===== src/rtl/fetch_unit.sv =====
// Instruction fetch sequencer: reads one- or two-byte instructions through the
// program counter, then holds each one on a valid/ready issue handshake.
module fetch_unit #(
  parameter int WORD_WIDTH = 8
) (
  input  logic                  clock,
  input  logic                  reset,
  input  logic [WORD_WIDTH-1:0] pc,
  output logic                  mem_read,
  output logic [WORD_WIDTH-1:0] mem_address,
  input  logic [WORD_WIDTH-1:0] mem_data,
  input  logic                  mem_ready,
  output logic                  pc_enable,
  output logic                  jump,
  output logic                  jz,
  output logic [WORD_WIDTH-1:0] jump_address,
  output logic                  instr_valid,
  input  logic                  instr_ready,
  output logic [3:0]            opcode,
  output logic [3:0]            reg_sel,
  output logic [WORD_WIDTH-1:0] operand,
  output logic                  halted
);

  localparam logic [3:0] OP_JMP  = 4'h8;
  localparam logic [3:0] OP_JZ   = 4'h9;
  localparam logic [3:0] OP_LDI  = 4'hA;
  localparam logic [3:0] OP_HALT = 4'hF;

  typedef enum logic [1:0] {
    FETCH_OP,
    FETCH_ARG,
    ISSUE,
    HALT
  } state_t;

  state_t state, state_next;

  function automatic logic is_two_byte(input logic [3:0] op);
    return (op == OP_JMP) || (op == OP_JZ) || (op == OP_LDI);
  endfunction

  assign mem_address = pc;

  // Operand is cleared when a new opcode lands so one-byte instructions issue with 0;
  // jump_address only follows real second bytes, so it keeps the last operand.
  always_ff @(posedge clock) begin
    if (reset) begin
      state        <= FETCH_OP;
      opcode       <= '0;
      reg_sel      <= '0;
      operand      <= '0;
      jump_address <= '0;
    end else begin
      state <= state_next;
      if (state == FETCH_OP && mem_ready) begin
        opcode  <= mem_data[7:4];
        reg_sel <= mem_data[3:0];
        operand <= '0;
      end
      if (state == FETCH_ARG && mem_ready) begin
        operand      <= mem_data;
        jump_address <= mem_data;
      end
    end
  end

  always_comb begin
    state_next  = state;
    mem_read    = 1'b0;
    pc_enable   = 1'b0;
    jump        = 1'b0;
    jz          = 1'b0;
    instr_valid = 1'b0;
    halted      = 1'b0;
    case (state)
      FETCH_OP: begin
        mem_read = 1'b1;
        if (mem_ready) begin
          pc_enable  = 1'b1;
          state_next = is_two_byte(mem_data[7:4]) ? FETCH_ARG : ISSUE;
        end
      end
      FETCH_ARG: begin
        mem_read = 1'b1;
        if (mem_ready) begin
          pc_enable  = 1'b1;
          state_next = ISSUE;
        end
      end
      ISSUE: begin
        instr_valid = 1'b1;
        if (instr_ready) begin
          state_next = (opcode == OP_HALT) ? HALT : FETCH_OP;
          if (opcode == OP_JMP) begin
            pc_enable = 1'b1;
            jump      = 1'b1;
          end
          if (opcode == OP_JZ) begin
            pc_enable = 1'b1;
            jz        = 1'b1;
          end
        end
      end
      HALT: begin
        halted = 1'b1;
      end
      default: begin
        state_next = FETCH_OP;
      end
    endcase
    // A fetch or transfer caught by reset must not move the program counter.
    if (reset) begin
      pc_enable   = 1'b0;
      jump        = 1'b0;
      jz          = 1'b0;
      instr_valid = 1'b0;
    end
  end

endmodule


===== config.mk =====
export PLATFORM = asap7
export DESIGN_NAME = fetch_unit
export DESIGN_NICKNAME = d
export VERILOG_FILES = /design/src/rtl/fetch_unit.sv
export SDC_FILE = /design/constraint.sdc
export NUM_CORES = 1
export LEC_CHECK = 0
export BUFFER_PORTS_ARGS = -buffer_cell BUFx3_ASAP7_75t_R
export CAP_MARGIN = 15
export CELL_PAD_IN_SITES_DETAIL_PLACEMENT = 1
export CELL_PAD_IN_SITES_GLOBAL_PLACEMENT = 1
export CORE_MARGIN = 1.5
export CORE_UTILIZATION = 38
export CORNER = TC
export DETAILED_ROUTE_END_ITERATION = 10
export PLACE_DENSITY = 0.85
export SETUP_SLACK_MARGIN = 40.0
export SYNTH_ARGS = -nofsm -noshare
export SYNTH_HDL_FRONTEND = slang
export SYNTH_SLANG_ARGS = --single-unit
export TNS_END_PERCENT = 100

===== constraint.sdc =====
# times in ps, capacitances in fF
create_clock -name clock -period 380 [get_ports clock]
set_input_delay 38 -clock clock [delete_from_list [all_inputs] [get_ports clock]]
set_output_delay 38 -clock clock [all_outputs]
set_load 1 [all_outputs]

===== asap7_excerpts/config.mk =====
# From asap7/config.mk (excerpt)
# The design's config.mk overrides what is set with ?=.
export DONT_USE_CELLS          = *x1p*_ASAP7* *xp*_ASAP7*
export DONT_USE_CELLS          += SDF* ICG*
export PLACE_DENSITY ?= 0.60
export MIN_ROUTING_LAYER       ?= M2
export MIN_CLK_ROUTING_LAYER   ?= M4
export MAX_ROUTING_LAYER       ?= M7

===== asap7_excerpts/tech.lef =====
# From asap7/lef/asap7_tech_1x_201209.lef (excerpt)
LAYER M2
  TYPE ROUTING ;
  DIRECTION HORIZONTAL ;
  WIDTH 0.018 ;
  PITCH 0.045 0.036 ;
END M2
LAYER M3
  TYPE ROUTING ;
  DIRECTION VERTICAL ;
  PITCH 0.036 ;
  WIDTH 0.018 ;
END M3
LAYER M4
  TYPE ROUTING ;
  DIRECTION HORIZONTAL ;
  PITCH 0.048 ;
  WIDTH 0.024 ;
END M4
LAYER M5
  TYPE ROUTING ;
  DIRECTION VERTICAL ;
  PITCH 0.048 ;
  WIDTH 0.024 ;
END M5
LAYER M6
  TYPE ROUTING ;
  DIRECTION HORIZONTAL ;
  PITCH 0.064 ;
  WIDTH 0.032 ;
END M6
LAYER M7
  TYPE ROUTING ;
  DIRECTION VERTICAL ;
  PITCH 0.064 ;
  WIDTH 0.032 ;
  TYPE ROUTING ;
  DIRECTION VERTICAL ;
END M7
# From asap7/lef/asap7sc7p5t_28_R_1x_220121a.lef (excerpt)
SITE asap7sc7p5t
  CLASS CORE ;
  SIZE 0.054 BY 0.270 ;
END asap7sc7p5t

===== asap7_excerpts/setRC.tcl =====
# From asap7/setRC.tcl (excerpt)
# Resistance in kohm and capacitance in fF, per um of wire. Final timing uses extracted values instead.
set_layer_rc -layer M2 -resistance 4.62311E-02 -capacitance 1.84542E-01
set_layer_rc -layer M3 -resistance 3.63251E-02 -capacitance 1.53955E-01
set_layer_rc -layer M4 -resistance 2.03083E-02 -capacitance 1.89434E-01
set_layer_rc -layer M5 -resistance 1.93005E-02 -capacitance 1.71593E-01
set_layer_rc -layer M6 -resistance 1.18619E-02 -capacitance 1.76146E-01
set_layer_rc -layer M7 -resistance 1.25311E-02 -capacitance 1.47030E-01
set_wire_rc -signal -resistance 3.23151E-02 -capacitance 1.73323E-01
set_wire_rc -clock -resistance 5.13971E-02 -capacitance 1.44549E-01

===== asap7_excerpts/cells.lib =====
/* Parts of the Liberty data used for synthesis and timing (excerpt, values as in the source). It
   holds, for a selection of cell families, the type with the most total area after synthesis of run
   1. Some cells of the worst setup path after synthesis of run 1 are included. Some of that path's
   arcs have their delay table, with only the index points near the path's slews and loads. All
   files have the units and conditions of the first. Other cells, attributes and tables are omitted.
   */
/* asap7/lib/NLDM/asap7sc7p5t_INVBUF_RVT_TT_nldm_220122.lib.gz */
library (asap7sc7p5t_INVBUF_RVT_TT_nldm_211120) {
  delay_model : table_lookup;
  capacitive_load_unit (1,ff);
  leakage_power_unit : "1pW";
  time_unit : "1ps";
  voltage_unit : "1V";
  input_threshold_pct_fall : 50;
  input_threshold_pct_rise : 50;
  nom_temperature : 25;
  nom_voltage : 0.7;
  output_threshold_pct_fall : 50;
  output_threshold_pct_rise : 50;
  slew_lower_threshold_pct_fall : 10;
  slew_lower_threshold_pct_rise : 10;
  slew_upper_threshold_pct_fall : 90;
  slew_upper_threshold_pct_rise : 90;
  operating_conditions (PVT_0P7V_25C) {
    process : 1;
    temperature : 25;
    voltage : 0.7;
  }
  lu_table_template (delay_template_7x7_x1) {
    variable_1 : input_net_transition;
    variable_2 : total_output_net_capacitance;
  }
  cell (BUFx2_ASAP7_75t_R) {
    area : 0.0729;
    pin (Y) {
      direction : output;
      function : "A";
      max_capacitance : 92.16;
      timing () {
        related_pin : "A";
        timing_sense : positive_unate;
        timing_type : combinational;
        cell_fall (delay_template_7x7_x1) {
          index_1 ("10, 20");
          index_2 ("5.76, 11.52");
          values ( \
            "28.4881, 38.1668", \
            "32.0155, 41.7962" \
          );
        }
      }
    }
    pin (A) {
      direction : input;
      capacitance : 0.534279;
      rise_capacitance : 0.534279;
      fall_capacitance : 0.53423;
    }
  }
  cell (INVx1_ASAP7_75t_R) {
    area : 0.04374;
    leakage_power () {
      value : 51.1588;
    }
    pin (Y) {
      direction : output;
      function : "!A";
      max_capacitance : 46.08;
    }
    pin (A) {
      direction : input;
      capacitance : 0.619928;
      rise_capacitance : 0.619928;
      fall_capacitance : 0.619647;
    }
  }
}
/* asap7/lib/NLDM/asap7sc7p5t_OA_RVT_TT_nldm_211120.lib.gz */
library (asap7sc7p5t_OA_RVT_TT_nldm_211120) {
  lu_table_template (delay_template_7x7_x1) {
    variable_1 : input_net_transition;
    variable_2 : total_output_net_capacitance;
  }
  cell (OA211x2_ASAP7_75t_R) {
    area : 0.11664;
    leakage_power () {
      value : 158.446;
    }
    pin (Y) {
      direction : output;
      function : "(A1 * B * C) + (A2 * B * C)";
      max_capacitance : 92.16;
      timing () {
        related_pin : "A2";
        timing_sense : positive_unate;
        timing_type : combinational;
        cell_rise (delay_template_7x7_x1) {
          index_1 ("40, 80, 160");
          index_2 ("1.44, 2.88, 5.76");
          values ( \
            "35.6082, 39.7212, 46.6285", \
            "43.3734, 47.622, 54.6366", \
            "53.8112, 58.2052, 65.3006" \
          );
        }
      }
    }
    pin (A1) {
      direction : input;
      capacitance : 0.488092;
      rise_capacitance : 0.483123;
      fall_capacitance : 0.488092;
    }
    pin (A2) {
      direction : input;
      capacitance : 0.516908;
      rise_capacitance : 0.516651;
      fall_capacitance : 0.516908;
    }
    pin (B) {
      direction : input;
      capacitance : 0.393812;
      rise_capacitance : 0.393812;
      fall_capacitance : 0.387549;
    }
    pin (C) {
      direction : input;
      capacitance : 0.404454;
      rise_capacitance : 0.404454;
      fall_capacitance : 0.395856;
    }
  }
}
/* asap7/lib/NLDM/asap7sc7p5t_SEQ_RVT_TT_nldm_220123.lib */
library (asap7sc7p5t_SEQ_RVT_TT_nldm_220123) {
  lu_table_template (delay_template_7x7) {
    variable_1 : input_net_transition;
    variable_2 : total_output_net_capacitance;
  }
  cell (DFFHQNx1_ASAP7_75t_R) {
    area : 0.2916;
    leakage_power () {
      value : 229.737;
    }
    pin (QN) {
      direction : output;
      function : "IQN";
      max_capacitance : 46.08;
      timing () {
        related_pin : "CLK";
        timing_sense : non_unate;
        timing_type : rising_edge;
        cell_fall (delay_template_7x7) {
          index_1 ("5, 10");
          index_2 ("1.44, 2.88, 5.76, 11.52");
          values ( \
            "50.6291, 58.9449, 71.3712, 92.0028", \
            "52.3665, 60.6831, 73.1098, 93.7363" \
          );
        }
      }
    }
    pin (CLK) {
      direction : input;
      capacitance : 0.474736;
      rise_capacitance : 0.474467;
      fall_capacitance : 0.474736;
    }
    pin (D) {
      direction : input;
      capacitance : 0.558822;
      rise_capacitance : 0.558822;
      fall_capacitance : 0.555706;
    }
    ff (IQN,IQNN) {
      clocked_on : "CLK";
      next_state : "!D";
    }
  }
}
/* asap7/lib/NLDM/asap7sc7p5t_SIMPLE_RVT_TT_nldm_211120.lib.gz */
library (asap7sc7p5t_SIMPLE_RVT_TT_nldm_211120) {
  lu_table_template (delay_template_7x7_x1) {
    variable_1 : input_net_transition;
    variable_2 : total_output_net_capacitance;
  }
  cell (AND2x2_ASAP7_75t_R) {
    area : 0.08748;
    pin (Y) {
      direction : output;
      function : "(A * B)";
      max_capacitance : 92.16;
      timing () {
        related_pin : "A";
        timing_sense : positive_unate;
        timing_type : combinational;
        cell_fall (delay_template_7x7_x1) {
          index_1 ("20, 40, 80, 160");
          index_2 ("1.44, 2.88");
          values ( \
            "25.4196, 28.5315", \
            "32.0602, 35.2617", \
            "42.0096, 45.4473", \
            "56.0245, 59.8294" \
          );
        }
      }
    }
    pin (A) {
      direction : input;
      capacitance : 0.483326;
      rise_capacitance : 0.483326;
      fall_capacitance : 0.470103;
    }
    pin (B) {
      direction : input;
      capacitance : 0.526322;
      rise_capacitance : 0.526025;
      fall_capacitance : 0.526322;
    }
  }
  cell (NAND2x1_ASAP7_75t_R) {
    area : 0.08748;
    pin (Y) {
      direction : output;
      function : "(!A) + (!B)";
      max_capacitance : 46.08;
      timing () {
        related_pin : "B";
        timing_sense : negative_unate;
        timing_type : combinational;
        cell_rise (delay_template_7x7_x1) {
          index_1 ("20, 40");
          index_2 ("2.88, 5.76, 11.52");
          values ( \
            "22.6515, 34.1504, 57.0868", \
            "29.8862, 41.8162, 64.6018" \
          );
        }
      }
    }
    pin (A) {
      direction : input;
      capacitance : 0.990183;
      rise_capacitance : 0.990183;
      fall_capacitance : 0.953971;
    }
    pin (B) {
      direction : input;
      capacitance : 0.990331;
      rise_capacitance : 0.988843;
      fall_capacitance : 0.990331;
    }
  }
}

After elaboration in Yosys (flattened, before gate mapping)
Cells that the tools add are included.

word-level totals
  input port bits = 20
  flip-flop bits (word level) = 26
  word-level logic and storage cells = 51
  output and inout port bits = 38

cells by class
  reductions and logical operators = 9
  equality and inequality tests = 12
  mux-type cells = 25

operators with widths
  kind                  count
  $eq A4 B4 Y1 const B  6
  $mux W1               16
  $mux W8               2
  $mux W2               5
  $ne A2 B2 Y1 const B  3
  $pmux W2 S3           1
  $eq A2 B2 Y1 const B  2
  $reduce_and A4 Y1     1
  $reduce_bool A3 Y1    1
  $eq A2 B1 Y1 const B  1
  $logic_and A1 B1 Y1   2
  $logic_not A2 Y1      1
  $logic_or A1 B1 Y1    2
  $pmux W1 S2           1
  $reduce_bool A2 Y1    1
  $reduce_or A2 Y1      1

Depth between registers and ports, before layout
Gate-level depths: netlist of run 1.

  depth after elaboration = 6
  depth in mapped cells = 5
  gate-level depth less buffers = 4

Worst setup path after synthesis of run 1
OpenSTA, ideal clock, no wires.

  path type = register to register
  start = reg state[1]
  end = reg opcode[0]
  library setup time = 20.2 ps
  data required time = 359.8 ps
  data arrival time = 192.0 ps
  stages on the path, launching flop included = 5
  clock period less this slack = 212.1 ps
  setup slack = 167.9 ps
  cell sequence = DFFHQNx1 > AND2x2 > BUFx2 > NAND2x1 > OA211x2

between the ends
  word-level cells in the longest chain between the ends = 2

RTL lines
  element                   RTL line  text
  start: declaration        37        state_t state, state_next;
  start signal: assignment  55        state <= state_next;
  $logic_not A2 Y1          56        if (state == FETCH_OP && mem_ready) begin
  $logic_and A1 B1 Y1       56
  end signal: assignment    57        opcode <= mem_data[7:4];
  end: declaration          19        output logic [3:0] opcode,

No other way between the ends.
A chain may end at the register's enable or synchronous reset.

Final worst setup path of run 1
  start = reg state[0]
  end = out jump

between the ends
  word-level cells in the longest chain between the ends = 3

RTL lines
  element           RTL line  text
  $eq A2 B2 Y1      76        case (state)
  $mux W1           76
  $mux W1           113       if (reset) begin
  end: declaration  14        output logic jump,

No other way between the ends.

The excerpt's cells in the synthesized netlist of run 1
instances and area
  library cell                   count  area of all instances (um^2)
  DFFHQNx1                       26     7.582
  OA211x2                        16     1.866
  INVx1                          29     1.268
  BUFx2                          14     1.021
  AND2x2                         11     0.962
  NAND2x1                        5      0.437
  types not in the excerpt (12)  40     4.112
  total                          141    17.248

Worst setup path after synthesis of run 1, arc by arc
OpenSTA, ideal clock, no wires.

start of the path
  path type = register to register
  clock arrival at the launching flip-flop = 0.0 ps

arc by arc
  library cell  timing arc  edge in and out  input slew (ps)  fanout  load (fF)  cell delay (ps)  arrival at the output (ps)
  DFFHQNx1      CLK -> QN   rise -> fall     0.0              6       4.97       66.2             66.2
  AND2x2        A -> Y      fall -> fall     48.1             2       1.06       33.2             99.4
  BUFx2         A -> Y      fall -> fall     10.1             10      6.10       29.1             128.5
  NAND2x1       B -> Y      fall -> rise     24.7             8       4.13       29.4             157.9
  OA211x2       A2 -> Y     rise -> rise     44.8             1       0.56       34.0             191.9

at the end point
  data arrival time = 191.9 ps
  data required time = 359.8 ps
  setup slack = 167.9 ps

==> summary.txt, run 1 <==
Layout
  • Register area: 7.58 um2
  • Final #Nets: 194
  • Layout area overhead: 25.2%
  • Fin cells: 221
  • Share of layout cells above drive strength 1: 0.445
  • # diodes: 0
  • Cell area after layout: 21.6 um2
  • Fillers: 318
  • Finished Core Util: 0.498
  • Multi-input gate area: 7.29 um2

Routing
  • Detail Route Antenna Nets: 0
  • Initial DRC count: 53
  • Via count: 1351
  • Post-DR wirelength/cell: 1.96 um
  • Vias per inst: 6.11
  • WL final: 434 um
  • DRC Markers: 0
  • DR pass1 iterations: 2

Logic synthesis
  • Largest family of logic cells by synthesized area: compound AO/OA/AOI/OAI gates
  • Adder-cell share of the synthesized area: 0
  • Sequential share of the synthesized area: 0.440
  • Warning count from the yosys run: 1
  • Simple-gate share of the synthesized area: 0.165
  • Synthesized area per cell: 0.122 um2
  • Compound-cell area share of the yosys netlist: 0.249
  • Synth Instances: 141
  • Yosys reg bits: 26
  • Xor and xnor area share after synthesis: 0.00930
  • Synth top area cells: DFFHQNx1 (44%), OA211x2 (11%), INVx1 (7.4%)
  • Synth area leader: DFFHQNx1
  • Synth top area share: 0.440
  • Syn Nets: 161
  • Netlist cell types: 18
  • Synthesized cell area: 17.2 um2

Pwr
  • Flop pwr share: 0.556
  • Gate power share: 0.228
  • Pleak: 21.1 nW
  • Total power: 0.163 mW
  • Sw power: 0.0470 mW
  • Clock Power Share: 0.216
  • Pint: 0.116 mW
  • PD cells: 7570 nW/um2
  • Max rail drop VDD: 1.47 mV
  • Net Sw Frac: 0.287

Global routing
  • Vias in the first global route: 1336
  • First-pass GRT wire length: 683 um
  • Largest net degree at the start of global routing: 29
  • Gr ovfl total: 0
  • Global-route usage over all layers: 0.0555

Clock tree
  • Longest Clk Path Bufs: 2
  • # hold bufs at CTS: 0
  • Clk slew on worst S/H paths: 47 ps
  • H-tree depth: 1
  • CTS tree: done
  • Clock Latency Late Sink: 52 ps
  • Post-CTS sizing: 0
  • Clock sink total: 26
  • CTS Buf Count: 3
  • CTS root buf: BUFx2
  • Setup bufs post-CTS: 0

Timing
  • Minimum clock period: 307 ps
  • Worst hold margin: 10.2 ps
  • TNS Setup: 0 ps
  • Final cycle utilization of the critical path: 0.807
  • Unrepaired setup endpoints after global routing: no
  • Fin. Hold Viols: 0
  • Slew margin rel.: 0.606
  • Setup ws final: 73.4 ps
  • Skew final: 5.16 ps
  • Slew of the pin with the lowest slew margin: 126 ps
  • Slew Limit Fails: 0
  • Fmax: 3.26 GHz
  • Final setup fails: 0

Setup path
  • CP max stage cell: DFFHQNx1
  • Worst path required time: 342 ps
  • CP cell instances: AND3x1 -> NAND2x1 -> NOR2x1 -> BUFx3
  • Critical path class: flop to primary output
  • Setup crit start kind: flop
  • Crit. End Element: primary output
  • CP max FO: 18
  • Arrival time at the worst endpoint: 269 ps
  • Crit path largest cell delay: 113 ps

Floorplan
  • Core box area: 43.4 um2
  • Initial core utilization: 0.398
  • # IOs: 58
  • Die W: 9.74 um
  • Row count: 24
  • Die Ht: 9.74 um
  • Die ar.: 94.8 um2

Worst hold path
  • Worst Hold Class: input pin to flop

Placed design
  • Pre-CTS setup slack: 136 ps
  • Gpl congestion: 0.489
  • Placed insts: 217
  • Placed Instance Area: 21.3 um2
  • PortBufs: 41
  • DP Wirelength: 336 um

Outcome
  • Outcome: complete, no violations

Job
  • Max-cap violation count: 0
## final timing paths
check	to	from	depth (start not counted)	slack (ps)
worst max-delay path	jump	state[0]	4	73
worst min-delay path	reg_sel[3]	mem_data[3]	2	10
worst min register to register	jump_address[5]	jump_address[5]	2	76
worst max register to register	state[1]	state[0]	4	133
## sequential cells by signal, indices dropped and copies added, names as in the netlist
name and flops:
operand 8, opcode 4, jump_address 8, reg_sel 4
state 2
## placed cells by master (no fill, tap or decap)
| cell type | synthesis | layout |
|---|---|---|
| BUFx3 | 1 | 43 |
| INVx1 | 29 | 29 |
| DFFHQNx1 | 26 | 26 |
| OA211x2 | 16 | 16 |
| AND2x2 | 11 | 11 |
| AO22x1 | 8 | 8 |
| OR3x1 | 8 | 8 |
| AO21x1 | 8 | 8 |
| NAND2x1 | 5 | 5 |
| NOR2x1 | 3 | 3 |
| BUFx2 | 14 | 3 |
| AND3x1 | 2 | 2 |
| OAI21x1 | 2 | 2 |
| OA21x2 | 2 | 2 |
| OR4x1 | 2 | 2 |
| AO32x1 | 2 | 2 |
| AND4x1 | 1 | 1 |
| XOR2x2 | 1 | 1 |
| INVx3 | 0 | 1 |
## worst max-delay path, delay by kind of cell, from the launching register on
family	cells	cell delay [ps]
flops	1	113
simple gates	3	82
buf+inv	1	20
## logic make-up (layout without fill, tap and decap cells)
kind of cell	Yosys count	after routing
simple gates	32	32
flops	26	26
xor+xnor	1	1
compound gates	38	38
buf+inv	44	76
## power by group through the flow
stage          sequential, mW  clock [mW]  combinational, mW
3_5_place_dp           0.0948           0             0.0375
5_1_grt                0.0911      0.0375             0.0393
2_1_floorplan          0.0938           0             0.0260
3_3_place_gp           0.0945           0             0.0365
6_report               0.0909      0.0353             0.0373
4_1_cts                0.0909      0.0359             0.0378
## cell type report
| type | count | area share |
|---|---|---|
| Clock buffer | 3 | 0.0101 |
| Inverter | 29 | 0.0587 |
| Sequential cell | 26 | 0.351 |
| Timing Repair Buffer | 43 | 0.174 |
| Tap cell | 48 | 0.0648 |
| Multi-Input combinational cell | 71 | 0.338 |
| Clock inverter | 1 | 0.00338 |
## cell usage after synthesis (all sizes together)
master / instances
AO22: 8
OA21: 2
BUF: 15
NOR2: 3
AO21: 8
AO32: 2
INV: 29
DFFHQN: 26
XOR2: 1
OR3: 8
AND4: 1
NAND2: 5
OR4: 2
AND2: 11
OAI21: 2
OA211: 16
AND3: 2
## per-layer routing
metal,vias up,GRT usage,routed length [um]
M3,79,0.109,206
M2,706,0.111,164
M6,0,0,0
M7,-,0,0
M4,42,0.0272,40
M5,0,0.0226,22
M1,524,-,-
Power figures use the tool's default switching activity.
==> run 2, diff against run 1 <==
--- a/config.mk
+++ b/config.mk
@@ -10,10 +10,10 @@
 export CELL_PAD_IN_SITES_DETAIL_PLACEMENT = 1
 export CELL_PAD_IN_SITES_GLOBAL_PLACEMENT = 1
 export CORE_MARGIN = 1.5
-export CORE_UTILIZATION = 38
+export CORE_UTILIZATION = 36
 export CORNER = TC
 export DETAILED_ROUTE_END_ITERATION = 10
-export PLACE_DENSITY = 0.85
+export PLACE_DENSITY = 0.82
 export SETUP_SLACK_MARGIN = 40.0
 export SYNTH_ARGS = -nofsm -noshare
 export SYNTH_HDL_FRONTEND = slang
==> constraint.sdc (replaced) <==
# times in ps, capacitances in fF
create_clock -name clock -period 320 [get_ports clock]
set_input_delay 32 -clock clock [delete_from_list [all_inputs] [get_ports clock]]
set_output_delay 32 -clock clock [all_outputs]
set_load 1 [all_outputs]
==> run 2 against run 1 <==
Against the previous run:
- first-iteration DRC count shrank 57%
- register-to-register slack lost 59 ps
- clock power grew 16%
- final cell count grew 2.7%
- core utilization shrank 2.1 points
- via count grew 1.5%
- sequential cell count is the same
- sequential share of layout area shrank 0.77 points
- non-clock buffer count grew 4
- die area grew 3.8%
- worst hold slack lost 5.5 ps
- wire length shrank 0.69%
- critical path type unchanged
- largest cell class unchanged
==> summary.txt, run 2 (same netlist as run 1, synthesis figures left out) <==
Setup path
  • Reg2Reg Launch Point: state[1]
  • Worst reg2reg path depth: 6 (+2)
  • CP max FO: 5 (-13)
  • Crit. End Element: primary output
  • Critical path class: flop to primary output
  • Worst path required time: 288 ps (-54 ps)
  • Setup crit start kind: flop
  • Crit path from: state[1]
  • Arrival time at the worst endpoint: 236 ps (-32 ps)

Global routing
  • Gr ovfl total: 0 (unchanged)
  • First-pass GRT wire length: 669 um (-2.0%)
  • Largest net degree at the start of global routing: 28 (-3.4%)
  • Vias in the first global route: 1278 (-4.3%)
  • Global-route usage over all layers: 0.0526 (-0.00284)

Layout
  • Final #Nets: 198 (+2.1%)
  • Most common cell after layout, fill and taps aside: BUFx3
  • # diodes: 0 (unchanged)
  • Layout area overhead: 28.0%
  • Cell area after layout: 22.1 um2 (+2.2%)
  • Most frequent cells in the layout: BUFx3 (47), INVx1 (28), DFFHQNx1 (26)
  • Share of layout cells above drive strength 1: 0.469 (+0.0238)
  • Largest registers: jump_address (8), operand (8)

Outcome
  • Outcome: complete, no violations

Pwr
  • Gate power share: 0.247 (+0.019)
  • Pint: 0.141 mW (+21%)
  • Pleak: 21.7 nW (+3.0%)
  • PD cells: 8930 nW/um2 (+18%)
  • Max rail drop VDD: 2.14 mV (+46%)
  • Net Sw Frac: 0.284 (-0.00331)
  • Clock Power Share: 0.208 (-0.008)
  • Flop pwr share: 0.545 (-0.011)
  • Sw power: 0.0560 mW (+19%)

Routing
  • M2 WL: 167 um (+1.8%)
  • DR pass1 iterations: 3 (+1)
  • Vias per inst: 6.04 (-1.2%)
  • Detail Route Antenna Nets: 0 (unchanged)
  • M4 Routed Length: 51 um (+28%)
  • Initial DRC count: 23 (-57%)
  • Via count: 1371 (+1.5%)
  • M3 routed WL: 193 um (-6.3%)
  • Post-DR wirelength/cell: 1.90 um (-3.3%)
  • DRC Markers: 0 (unchanged)
  • WL final: 431 um (-0.69%)

Clock tree
  • CTS tree: done
  • Clock sink total: 26 (unchanged)
  • H-tree depth: 1 (unchanged)
  • CTS Buf Count: 3 (unchanged)
  • # hold bufs at CTS: 0 (unchanged)
  • Clk slew on worst S/H paths: 47 ps (about the same)
  • Longest Clk Path Bufs: 2 (unchanged)
  • Clock Latency Late Sink: 52 ps (about the same)
  • CTS root buf: BUFx2

Timing
  • Final cycle utilization of the critical path: 0.839
  • Minimum clock period: 268 ps
  • Setup ws final: 51.6 ps (-21.8 ps)
  • Skew final: 5.51 ps (+0.348 ps)
  • Fin. Hold Viols: 0 (unchanged)
  • Slew of the pin with the lowest slew margin: 73.7 ps (-52.3 ps)
  • Worst hold margin: 4.71 ps (-5.52 ps)
  • Slew Limit Fails: 0 (unchanged)
  • Final setup fails: 0 (unchanged)
  • Unrepaired setup endpoints after global routing: no
  • Fmax: 3.73 GHz
  • TNS Setup: 0 ps (unchanged)
  • Slew margin rel.: 0.770 (+0.163)

Worst hold path
  • Worst min-delay path startpoint: mem_data[0]
  • Hold path depth: 2 (unchanged)
  • Worst Hold Class: input pin to flop

Floorplan
  • Die Ht: 9.92 um (+1.9%)
  • Die ar.: 98.4 um2 (+3.8%)
  • # IOs: 58 (unchanged)
  • Initial core utilization: 0.373 (-0.0249)
  • Row count: 25 (+4.2%)
  • Die W: 9.92 um (+1.9%)
  • Core box area: 46.3 um2 (+6.7%)

Placed design
  • Gpl congestion: 0.492 (+0.47%)
  • Pre-CTS setup slack: 89.7 ps (-46.5 ps)
  • PortBufs: 41 (unchanged)
  • Placed Instance Area: 21.4 um2 (+0.27%)
  • DP Wirelength: 338 um (+0.56%)

Job
  • Max-cap violation count: 0 (unchanged)
==> run 2: power groups by stage <==
stage	clock network, mW	registers [mW]	logic [mW]
finish	0.0411	0.107	0.0487
global route	0.0437	0.108	0.0513
CTS	0.0413	0.107	0.0463
detailed placement	0	0.112	0.0450
global placement	0	0.112	0.0441
floorplan	0	0.111	0.0308
==> run 2: stage by stage <==
stage,total power [mW],util,instances
after floorplan,0.142,-,141
after CTS,0.195,0.470,224
after detailed placement,0.157,0.461,219
final,0.197,0.477,227
after global routing,0.203,0.477,227
after global placement,0.156,0.461,219
==> run 2: area by class of cell <==
| cell class | instances | area (um2) |
|---|---|---|
| clock buffer | 3 | 0.219 |
| clock inverter | 1 | 0.0729 |
| fill | 324 | 24.2 |
| inverter | 29 | 1.28 |
| multi-input combinational | 71 | 7.35 |
| sequential | 26 | 7.58 |
| tap | 50 | 1.46 |
| timing repair buffer | 47 | 4.11 |
==> run 2: worst paths after layout <==
path	to	slack, ps
setup / recovery	pc_enable	52
hold / removal	reg_sel[0]	5
setup reg to reg	state[1]	75
hold reg to reg	jump_address[1]	75
==> run 2: per-layer routing <==
layer  track usage  share of wire
M7               0              0
M6               0              0
M5          0.0166          0.046
M4          0.0320           0.12
M3          0.0955           0.45
M2           0.114           0.39
==> run 2: timing repair <==
item / in CTS / in global routing
endpoints found under the hold margin: 0 / 0
setup buffers: 1 / 3
pin swaps: 0 / 1
gates resized for setup: 0 / 2
endpoints found under the setup margin: 3 / 3
==> run 2: worst max-delay path: stages (launching register included) <==
cell      delay [ps]
DFFHQNx1          80
INVx2             19
AND3x1            32
NAND2x1           21
OAI21x1           12
BUFx3             21
==> run 3, diff against run 2 <==
--- a/config.mk
+++ b/config.mk
@@ -5,12 +5,13 @@
 export SDC_FILE = /design/constraint.sdc
 export NUM_CORES = 1
 export LEC_CHECK = 0
+export ABC_AREA = 1
 export BUFFER_PORTS_ARGS = -buffer_cell BUFx3_ASAP7_75t_R
 export CAP_MARGIN = 15
 export CELL_PAD_IN_SITES_DETAIL_PLACEMENT = 1
 export CELL_PAD_IN_SITES_GLOBAL_PLACEMENT = 1
 export CORE_MARGIN = 1.5
-export CORE_UTILIZATION = 36
+export CORE_UTILIZATION = 37
 export CORNER = TC
 export DETAILED_ROUTE_END_ITERATION = 10
 export PLACE_DENSITY = 0.82
==> constraint.sdc (replaced) <==
# times in ps, capacitances in fF
create_clock -name clock -period 281 [get_ports clock]
set_input_delay 28.1 -clock clock [delete_from_list [all_inputs] [get_ports clock]]
set_output_delay 28.1 -clock clock [all_outputs]
set_load 1 [all_outputs]
==> run 3 against run 2 <==
Against the previous run:
- sequential share of layout area shrank 3.8 points
- worst hold slack improved by 4.2 ps
- non-clock buffer count increased by 12
- total power is 21% higher
- first-iteration DRC count rose by 43%
- critical endpoint is now jump
- largest power group unchanged
==> summary.txt, run 3 <==
Layout
  • Share of layout cells above drive strength 1: 0.577 (+0.109)
  • Cell area after layout: 24.9 um2 (+13%)
  • Most common cell after layout, fill and taps aside: BUFx3
  • Fillers: 379 (+17%)
  • Final #Nets: 234 (+18%)
  • Largest registers: jump_address (8), operand (8)
  • Finished Core Util: 0.497 (+0.0205)
  • Most frequent cells in the layout: BUFx3 (49), OA21x2 (40), INVx1 (31)
  • Fin cells: 265 (+17%)
  • Layout area overhead: 30.2%
  • # diodes: 0 (unchanged)

Logic synthesis
  • Adder-cell share of the synthesized area: 0 (unchanged)
  • Synth top area share: 0.397 (-0.0429)
  • Async SR Flop Fraction: 0 (unchanged)
  • Synthesized cell area: 19.1 um2 (+11%)
  • Synth Instances: 164 (+16%)
  • Compound-cell area share of the yosys netlist: 0.244 (-0.00443)
  • Post-synth top flop: DFFHQNx1
  • Yosys reg bits: 26 (unchanged)
  • Warning count from the yosys run: 1 (unchanged)
  • Xor and xnor area share after synthesis: 0.00839 (-0.000908)
  • Synth area leader: DFFHQNx1
  • Synthesized area per cell: 0.117 um2 (-4.7%)
  • Netlist cell types: 18 (unchanged)
  • Post-synth top cells: OA21x2 (40), INVx1 (32), DFFHQNx1 (26), NOR2x1 (12)
  • Simple-gate share of the synthesized area: 0.203 (+0.0381)
  • Most frequent cell after synthesis: OA21x2
  • Syn Nets: 184 (+14%)
  • Largest family of logic cells by synthesized area: compound AO/OA/AOI/OAI gates
  • Synth top area cells: DFFHQNx1 (40%), OA21x2 (21%), INVx1 (7.3%)
  • Sequential share of the synthesized area: 0.397 (-0.0429)

Timing
  • Slew Limit Fails: 0 (unchanged)
  • Final cycle utilization of the critical path: 0.884
  • Final setup fails: 0 (unchanged)
  • Slew of the pin with the lowest slew margin: 90.2 ps (+16.5 ps)
  • Unrepaired setup endpoints after global routing: yes
  • Fmax: 4.02 GHz
  • Minimum clock period: 248 ps
  • Slew margin rel.: 0.718 (-0.0515)
  • Skew final: 4.55 ps (-0.953 ps)
  • Fin. Hold Viols: 0 (unchanged)
  • TNS Setup: 0 ps (unchanged)

Setup path
  • Setup crit start kind: flop
  • Critical path class: flop to primary output
  • Worst path required time: 253 ps (-35 ps)
  • Crit. End Element: primary output
  • RR Endpoint: reg_sel[0]
  • CP max FO: 4 (-1)
  • Arrival time at the worst endpoint: 220 ps (-16 ps)
  • Reg2Reg Launch Point: state[1]
  • Worst reg2reg path depth: 5 (-1)
  • Flop-to-flop setup slack: 53 ps (-22 ps)

Global routing
  • Gr ovfl total: 0 (unchanged)
  • First-pass GRT wire length: 687 um (+2.7%)
  • Largest net degree at the start of global routing: 26 (-7.1%)
  • Global-route usage over all layers: 0.0523 (-0.000387)
  • Vias in the first global route: 1393 (+9.0%)

Clock tree
  • CTS tree: done
  • Longest Clk Path Bufs: 2 (unchanged)
  • Clock Latency Late Sink: 50 ps (-2 ps)
  • CTS root buf: BUFx2
  • CTS Buf Count: 3 (unchanged)
  • H-tree depth: 1 (unchanged)
  • Clk slew on worst S/H paths: 46 ps (about the same)
  • Clock sink total: 26 (unchanged)

Floorplan
  • Row count: 26 (+4.0%)
  • Initial core utilization: 0.382 (+0.00938)
  • Die Ht: 10.2 um (+2.7%)
  • # IOs: 58 (unchanged)
  • Core box area: 50.0 um2 (+8.1%)
  • Die ar.: 104 um2 (+5.4%)
  • Die W: 10.2 um (+2.7%)

Placed design
  • DP Wirelength: 337 um (-0.24%)
  • Placed Instance Area: 23.2 um2 (+8.6%)
  • Placed insts: 245 (+12%)
  • Gpl congestion: 0.503 (+2.3%)
  • PortBufs: 41 (unchanged)

Routing
  • DR pass1 iterations: 2 (-1)
  • Vias per inst: 5.50 (-8.9%)
  • DRC Markers: 0 (unchanged)
  • Initial DRC count: 33 (+43%)
  • Post-DR wirelength/cell: 1.62 um (-15%)
  • WL final: 430 um (-0.23%)
  • Detail Route Antenna Nets: 0 (unchanged)
  • Via count: 1458 (+6.3%)

Pwr
  • Pleak: 25.9 nW (+19%)
  • Max rail drop VDD: 3.13 mV (+46%)
  • PD cells: 9590 nW/um2 (+7.4%)

Worst hold path
  • Hold path depth: 3 (+1)
  • Worst Hold End: reg_sel[2]
  • Worst Hold Class: input pin to flop
  • Worst min-delay path startpoint: mem_data[2]

Outcome
  • Outcome: complete, no violations

Job
  • Max-cap violation count: 0 (unchanged)
-- run 3: stage by stage --
| stage | hold slack (ps) | power [mW] | setup slack [ps] |
|---|---|---|---|
| 2_1_floorplan | 38.9 | 0.171 | 75.3 |
| 3_3_place_gp | 46.8 | 0.185 | 50.4 |
| 3_5_place_dp | 47.4 | 0.186 | 44.9 |
| 4_1_cts | 0.337 | 0.238 | 30.7 |
| 5_1_grt | 5.53 | 0.246 | 24.5 |
| 6_report | 8.89 | 0.239 | 32.5 |
-- run 3: layout make-up --
class,count,area [um2],area share
multi-input cells,88,8.76,0.352
flip-flops and latches,26,7.60,0.305
inverters,36,1.66,0.0668
repair buffers,59,5.02,0.202
well taps,52,1.52,0.0609
clock buffers,4,0.335,0.0135
-- run 3: critical path: stages (launching register included) --
cell      delay, ps
DFFHQNx2         78
INVx2            16
NAND2x2          13
NOR2x2           14
AND4x1           29
BUFx3            19
-- run 3: per-layer routing --
metal  global-route usage  vias to the layer above  wire [um]
M1                      -                      598          -
M2                  0.116                      765        184
M3                 0.0967                       60        188
M4                 0.0236                       35         34
M5                 0.0183                        0         22
M6                      0                        0          0
M7                      0                        -          0
-- run 3: how the worst max path moves through the flow --
| stage | startpoint | to | depth (start not counted) | slack (ps) |
|---|---|---|---|---|
| finish | state[1] | jump | 5 | 33 |
| global placement | state[1] | reg_sel[0] | 4 | 50 |
| floorplan | state[1] | pc_enable | 4 | 75 |
| global route | state[1] | pc_enable | 5 | 25 |
| detailed placement | state[1] | reg_sel[3] | 4 | 45 |
| CTS | state[1] | pc_enable | 5 | 31 |
-- run 3: report_power, final --
part / internal [mW] / switching [mW]
combinational: 0.0332 / 0.0337
clock: 0.0176 / 0.0327
sequential: 0.117 / 0.00426
-- run 3: cells by family (layout without fill, tap and decap cells) --
logic type | Yosys count | in the layout
buffers and inverters | 50 | 99
flip-flops | 26 | 26
AND/OR/NAND/NOR | 42 | 42
AO/OA/AOI/OAI | 45 | 45
XOR/XNOR | 1 | 1
-- run 3: timing repair --
item / 4_1_cts / 5_1_grt
endpoints found under the setup margin: 4 / 4
gates resized for setup: 4 / 0
hold buffers: 9 / 1
pin swaps: 1 / 0
gates cloned: 0 / 0
setup buffers: 4 / 2
endpoints found under the hold margin: 10 / 1
